--- src/rtl/barcode_pkg.sv ---
// Shared types and constants for the floor-barcode receiver.
package barcode_pkg;

   localparam int unsigned FRAME_BITS = 8;
   localparam logic [1:0]  ID_PREFIX  = 2'b00;
   localparam int unsigned STALL_MULT = 4;

   typedef enum logic [2:0] {
      IDLE,
      MEAS,
      WAIT_FALL,
      SAMPLE_WAIT,
      DONE
   } state_t;

endpackage

--- src/rtl/bc_sync_edge.sv ---
// BC synchronizer and edge detector; BC_GLITCH_FILTER_EN adds a 3-tap majority filter
// ahead of the edge detector.
module bc_sync_edge (
   input  logic clk,
   input  logic rst_n,
   input  logic bc,
   output logic line,
   output logic fall,
   output logic rise
);

   logic s1, s2, prev;

`ifdef BC_GLITCH_FILTER_EN
   logic d1, d2;

   always_ff @(posedge clk) begin
      if (!rst_n) begin
         d1 <= 1'b1;
         d2 <= 1'b1;
      end else begin
         d1 <= s2;
         d2 <= d1;
      end
   end

   // Majority over the last three synchronized samples rejects single-cycle pulses.
   always_comb line = (s2 & d1) | (s2 & d2) | (d1 & d2);
`else
   always_comb line = s2;
`endif

   always_ff @(posedge clk) begin
      if (!rst_n) begin
         s1   <= 1'b1;
         s2   <= 1'b1;
         prev <= 1'b1;
      end else begin
         s1   <= bc;
         s2   <= s1;
         prev <= line;
      end
   end

   always_comb begin
      fall = prev & ~line;
      rise = ~prev & line;
   end

endmodule

--- src/rtl/barcode_rx.sv ---
// Self-timed floor-barcode decoder: the start-bit low time sets the data sample delay.
// Optional glitch filter is enabled with BC_GLITCH_FILTER_EN (see bc_sync_edge).
module barcode_rx #(
   parameter int unsigned CNT_W      = 22,
   parameter int unsigned FRAME_BITS = 8
) (
   input  logic       clk,
   input  logic       rst_n,
   input  logic       BC,
   input  logic       clr_ID_vld,
   output logic [7:0] ID,
   output logic       ID_vld
);
   import barcode_pkg::*;

   localparam int unsigned SW = CNT_W + 2;

   logic line, fall, rise;

   bc_sync_edge u_sync (
      .clk   (clk),
      .rst_n (rst_n),
      .bc    (BC),
      .line  (line),
      .fall  (fall),
      .rise  (rise)
   );

   state_t           state, state_next;
   logic [CNT_W-1:0] period_cnt, samp_cnt, t_half;
   logic [SW-1:0]    stall_cnt;
   logic [3:0]       bit_cnt;
   logic [7:0]       shreg;
   logic             sample_now, last_bit, id_ok;
   logic             period_sat, samp_sat, stall_exp;

   always_comb begin
      period_sat = &period_cnt;
      samp_sat   = &samp_cnt;
      stall_exp  = stall_cnt > (SW'(t_half) * SW'(STALL_MULT));
      sample_now = (state == SAMPLE_WAIT) && (samp_cnt == t_half);
      last_bit   = (bit_cnt + 4'd1) == 4'(FRAME_BITS);
      id_ok      = shreg[7:6] == ID_PREFIX;
      state_next = state;
      case (state)
         IDLE:        if (fall) state_next = MEAS;
         MEAS: begin
            if (rise)            state_next = WAIT_FALL;
            else if (period_sat) state_next = IDLE;
         end
         WAIT_FALL: begin
            if (fall)           state_next = SAMPLE_WAIT;
            else if (stall_exp) state_next = IDLE;
         end
         // Falling edges before the sample point are ignored as noise.
         SAMPLE_WAIT: begin
            if (sample_now)    state_next = last_bit ? DONE : WAIT_FALL;
            else if (samp_sat) state_next = IDLE;
         end
         DONE:        state_next = IDLE;
         default:     state_next = IDLE;
      endcase
   end

   always_ff @(posedge clk) begin
      if (!rst_n) begin
         state      <= IDLE;
         period_cnt <= '0;
         samp_cnt   <= '0;
         t_half     <= '0;
         stall_cnt  <= '0;
         bit_cnt    <= '0;
         shreg      <= '0;
         ID         <= '0;
         ID_vld     <= 1'b0;
      end else begin
         state <= state_next;
         case (state)
            IDLE: if (fall) period_cnt <= '0;
            MEAS: begin
               if (rise) begin
                  t_half    <= (period_cnt == '0) ? CNT_W'(1) : period_cnt;
                  bit_cnt   <= '0;
                  stall_cnt <= '0;
               end else if (!line && !period_sat) begin
                  period_cnt <= period_cnt + 1'b1;
               end
            end
            WAIT_FALL: begin
               if (fall) samp_cnt  <= '0;
               else      stall_cnt <= stall_cnt + 1'b1;
            end
            SAMPLE_WAIT: begin
               if (sample_now) begin
                  shreg     <= {shreg[6:0], line};
                  bit_cnt   <= bit_cnt + 4'd1;
                  stall_cnt <= '0;
               end else if (!samp_sat) begin
                  samp_cnt <= samp_cnt + 1'b1;
               end
            end
            DONE: if (id_ok) ID <= shreg;
            default: ;
         endcase
         // A set in DONE takes priority over a simultaneous acknowledge.
         if (state == DONE && id_ok) ID_vld <= 1'b1;
         else if (clr_ID_vld)        ID_vld <= 1'b0;
      end
   end

endmodule

--- config.mk ---
export PLATFORM = ihp-sg13g2
export DESIGN_NAME = barcode_rx
export DESIGN_NICKNAME = d
export VERILOG_FILES = /design/src/rtl/barcode_pkg.sv /design/src/rtl/bc_sync_edge.sv /design/src/rtl/barcode_rx.sv
export SDC_FILE = /design/constraint.sdc
export NUM_CORES = 1
export LEC_CHECK = 0
export ABC_CLOCK_PERIOD_IN_PS = 1500
export BUFFER_PORTS_ARGS = -buffer_cell sg13g2_buf_2
export CAP_MARGIN = 10
export CORE_MARGIN = 20
export CORE_UTILIZATION = 45
export DETAILED_ROUTE_END_ITERATION = 8
export PLACE_DENSITY = 0.67
export SKIP_CTS_REPAIR_TIMING = 1
export SLEW_MARGIN = 20
export SYNTH_ARGS = -nofsm -noshare
export SYNTH_HDL_FRONTEND = slang
export SYNTH_SLANG_ARGS = --single-unit
export TNS_END_PERCENT = 10
--- constraint.sdc ---
create_clock -name clk -period 1.5 [get_ports clk]
set_input_delay 0.225 -clock clk [delete_from_list [all_inputs] [get_ports clk]]
set_output_delay 0.225 -clock clk [all_outputs]
set_load 0.01 [all_outputs]
# Yosys cells after proc, flatten, opt, wreduce, memory -nomap -nowiden

Cells that the tools add are included.

Bits in registers: 117
Input port bits: 4
Output and inout port bits: 9
Word-level logic and storage cells: 88

$add $sub $neg: 4
Order comparisons: 1
Equal/unequal tests: 18
Multiplexer cells: 26
Bitwise operators: 4
Reductions and logical operators: 23

Operators by type and width:

| kind                    | number |
|---|---|
| $mux W22                | 6 |
| $pmux W22 S2            | 2 |
| $mux W24                | 3 |
| $pmux W24 S3            | 1 |
| $add A22 B1 Y22 const B | 2 |
| $reduce_and A22 Y1      | 2 |
| $add A24 B1 Y24 const B | 1 |
| $gt A24 B24 Y1          | 1 |
| $mux W3                 | 8 |
| $eq A22 B22 Y1          | 1 |
| $logic_not A22 Y1       | 1 |
| $ne A2 B2 Y1 const B    | 9 |
| $reduce_and A4 Y1       | 4 |
| $pmux W3 S4             | 1 |
| $ne A3 B3 Y1 const B    | 3 |
| $mux W4                 | 2 |
| $pmux W4 S2             | 1 |
| $reduce_bool A2 Y1      | 4 |
| $eq A3 B2 Y1 const B    | 2 |
| $reduce_and A2 Y1       | 3 |
| $add A4 B1 Y4 const B   | 1 |
| $eq A4 B4 Y1 const B    | 1 |
| $eq A3 B1 Y1 const B    | 1 |
| $eq A3 B3 Y1 const B    | 1 |
| 9 further kinds         | 15 |

# Depth between registers and ports, before layout

Depth in word-level cells: 6
Mapped depth: 12

# Cells and area by module

Synthesis repeated with hierarchy kept, for this count alone.

Cell total of the unflattened synthesis: 823
Area, all modules: 12508.3 sq um

Modules (own cells, without submodules):

| module       | instances | cells an instance | area an instance (sq um) | seq. area each (sq um) |
|---|---|---|---|---|
| barcode_rx   | 1         | 814               | 12301.4                  | 5584.7 |
| bc_sync_edge | 1         | 9                 | 206.8                    | 147.0 |

# Worst setup path before layout

OpenSTA, ideal clock, no wires.

Path kind: register to register
Start point: register state[1]
End point: register stall_cnt[13]
Library setup time: 121 ps
Data arrival time: 1374 ps
Setup slack: 5 ps
Stages on the path, launching flop included: 13
Period minus slack after synthesis: 1495 ps
Cells stage by stage: dfrbpq_1 buf_4 nand3b_1 buf_4 nor4_1 and4_1 buf_8 a21o_1 buf_2 buf_8 nand4_1 xnor2_1 nor2_1

Longest elaborated chain between the ends: 4
Elaborated cells between the ends (all ways): 10
Classes of those cells: 6 x eq/ne; 1 x mux; 3 x reduce/logical

Ends and longest elaborated chain:

| item                        | line                               | source |
|---|---|---|
| from (decl)                 | barcode_rx.sv:29                   | `state_t state, state_next;` |
| from (signal assigned)      | barcode_rx.sv:77                   | `state <= state_next;` |
| $eq A3 B2 Y1                | barcode_rx.sv:41, barcode_rx.sv:78 |  |
| $logic_and A1 B1 Y1         | barcode_rx.sv:41                   | `sample_now = (state == SAMPLE_WAIT) && (samp_cnt == t_half);` |
| $ne A2 B2 Y1 (no line)      | --                                 |  |
| $reduce_and A4 Y1 (no line) | --                                 |  |
| to (signal assigned)        | barcode_rx.sv:91                   | `else stall_cnt <= stall_cnt + 1'b1;` |
| to (decl)                   | barcode_rx.sv:31                   | `logic [SW-1:0] stall_cnt;` |

Parallel ways exist; a longest one is shown, timed or not.
A chain may end at the register's enable or synchronous reset.

# Worst setup path in the final report

Ends and elaborated chain as after synthesis.

==> flow_summary.yaml <==
worst_setup_path:
  rr_worst_depth: 8
  regToRegStartpoint: "state[1]"
  worstPathCellList: "nand3b_1 -> nor4_2 -> and4_2 -> a21o_1 -> buf_8 -> nand4_1 -> xnor2_1 -> nor2_1"
  critPathArrivalTime_ns: 1.80
  crit_path_start_kind: "register"
  worstSetupStartpoint: "state[1]"
  path_class: "register to register"
  worst_path_largest_cell_delay_ns: 0.28
  crit_path_max_fanout: 8
  critPathCaptureType: "register"
  cp_data_required_time_ns: 1.75
  crit_slowest_cell: "and4_2"
yosys:
  synth_seq_area_share_pct: 44.6
  yosysUniqueCellTypes: 39
  synthTopCellsByCount: "117 x dfrbpq_1, 91 x nor2_1, 75 x a21oi_1"
  yosys_warnings: 1
  ys_ff_latch: 117
  yosysTopAreaCell: "dfrbpq_1"
  yosysTopAreaCellShare_pct: 44.6
  netlist_area_um2: 12800
  synth.most_common_cell: "dfrbpq_1"
  synth_cells: 819
  synth_area_leaders: "dfrbpq_1 45%, a21oi_1 5.3%, nor2_1 5.1%"
  ys.flop_type: "dfrbpq_1"
  syn_avg_cell_area_um2: 15.7
layout:
  seqCellArea_um2: 5750
  design_area_um2: 16100
  multiInputGateArea_um2: 6200
  antennaDiodeCount: 0
  layout.nets: 1111
  area_growth_pct: 25.6
  drive_above_1_share_pct: 12.6
  n_fill_cell: 1490
  postLayoutCoreUtil_pct: 58.9
clock_network:
  h-tree-depth: 5
  clockRootBuffer: "buf_8"
  clk_pin_slew_ns: 0.03
  cts.sink_count: 117
  cts_max_path_buffers: 3
  clk_latency_ns: 0.38
  cts_tree: "done"
  cts_buffers: 49
drt:
  antenna_left: 0
  routed-wl-metal4_um: 1020
  post_drt_wl_per_cell_um: 22.8
  vias: 6351
  drtPass1Iterations: 5
  wl_metal2_um: 13100
  drc: 0
  wl_metal3_um: 11300
  vias_per_cell: 5.69
  totalWireLength_um: 25500
  drt_iter0_drc: 360
sta:
  drv_fanout: 1
  slew_headroom_pct: 88.3
  fin_crit_ns: 1.55
  finClkSkew_ns: 0.0192
  hold_violations: 0
  fmax_mhz: 646
  tns_ns: -0.362
  fin_ws_ns: -0.0491
  setup_viol: 21
  rsz0062_at_grt: "yes"
  drv_slew: 0
  worst-slew-pin-transition_ns: 0.293
  finalCritPeriodShare_pct: 103
worst_hold_path:
  hold-path-cell-count: 2
  hold_start: "BC"
  hold_path.class: "input port to register"
grt:
  globalRouteOverflowTotal: 0
  grt_usage_pct: 7.76
  grt_pass1_wl_um: 39900
  antenna_found_initial: 0
  grt_start_max_net_pins: 17
  grt_pass1_vias: 6405
floorplanning:
  start_util_pct: 46.9
  ios: 13
  core.rowCount: 43
  die_w_um: 209
  dieArea_um2: 43700
  die_h_um: 209
  coreArea_um2: 27400
  tap_cells: 0
placement:
  place_congestion: 0.459
  post-dp-hpwl_um: 19500
  portBuffers: 12
  post_dp_cell_area_um2: 14300
  dp_slack_ns: -0.0229
job:
  max_cap_viol_count: 0
pwr:
  internal_power_mw: 7.51
  netSwitchingFraction_pct: 16.2
  comb_power_share_pct: 3.0
  leakage_nw: 791
  p_sw_mw: 1.46
  p_seq_share_pct: 47.4
  power_per_cell_area_nw_per_um2: 556
  ir_worst_vdd_v: 0.0168
  power_frac_clock_pct: 49.7
status:
  violations: "fanout limit, setup timing"
  outcome: "complete, but fails checks"
==> worst paths after layout <==
path              slack, ns       endpoint
setup / recovery      -0.05  stall_cnt[13]
hold / removal         0.02      u_sync.s1
setup reg to reg      -0.05  stall_cnt[13]
hold reg to reg        0.28          ID[7]
==> worst max-delay path: cells and delay by family (launching register included) <==
family	cells	cell delay (ns)
flops	1	0.18
buf+inv	1	0.10
compound gates	1	0.17
simple gates	5	0.83
xor+xnor	1	0.13
==> cells by family (layout without fill, tap and decap cells) <==
logic type	after synthesis	in the layout	share of synthesized area [%]
mux	23	23	3.25
other cells	1	117	0.0565
simple gates	366	366	26.3
flops	117	117	44.6
xor+xnor	54	54	6.10
buf+inv	101	282	7.69
compound gates	157	157	12.0
==> power by group through the flow <==
| stage | combinational (mW) | sequential, mW | clock, mW |
|---|---|---|---|
| 2_1_floorplan | 0.177 | 4.27 | 0 |
| 5_1_grt | 0.300 | 4.24 | 4.67 |
| 3_5_place_dp | 0.238 | 4.28 | 0 |
| 3_3_place_gp | 0.238 | 4.28 | 0 |
| 4_1_cts | 0.239 | 4.24 | 4.49 |
| 6_report | 0.268 | 4.24 | 4.45 |
==> registers in the layout, indices dropped and copies added (netlist names) <==
| signal | flops |
|---|---|
| state | 3 |
| u_sync.s1 | 1 |
| u_sync.prev | 1 |
| t_half | 22 |
| samp_cnt | 22 |
| ID_vld | 1 |
| stall_cnt | 24 |
| ID | 8 |
| bit_cnt | 4 |
| shreg | 8 |
| period_cnt | 22 |
| u_sync.line | 1 |
==> cells in the final DEF, fill, tap and decap left out, types with 6 or more instances in the layout <==
cell type / count
and4_1: 6
buf_16: 16
dfrbpq_2: 12
nor3_2: 7
xnor2_1: 22
tiehi: 117
mux2_1: 23
a21oi_1: 74
and3_1: 10
nor2_1: 89
nor4_1: 14
nor4_2: 6
nand3_1: 32
a21o_1: 8
dfrbpq_1: 105
xor2_1: 32
buf_4: 6
buf_1: 133
or2_1: 6
inv_1: 52
nand2_1: 46
and2_1: 35
nand4_1: 29
a22oi_1: 14
nor3_1: 22
o21ai_1: 48
buf_2: 35
buf_8: 40
a221oi_1: 11
nand2b_1: 18
nand3b_1: 8
nor2b_1: 16
==> routing by layer <==
layer,track usage [%],up-vias,part of all wire (%)
Metal3,12.8,164,45
Metal2,18.7,2794,51
Metal4,0.181,5,4.0
Metal5,0,-,0.086
Metal1,-,3388,-
==> stage by stage <==
stage | hold slack, ns | total power, mW | instances
floorplan | 0.253 | 4.45 | 935
global placement | 0.255 | 4.51 | 1041
detailed placement | 0.273 | 4.51 | 1041
CTS | -0.00180 | 8.97 | 1101
global route | 0.0294 | 9.21 | 1116
finish | 0.0208 | 8.96 | 1116
==> final cells by class <==
type / instances / share of cell area, %
clock inverters: 11 / 0.371
inverters: 41 / 1.38
clock buffers: 49 / 9.33
tie cells: 117 / 5.27
multi-input cells: 600 / 38.5
flip-flops and latches: 117 / 35.7
repair buffers: 181 / 9.52
Note: power is estimated with default switching activity, not from simulation.
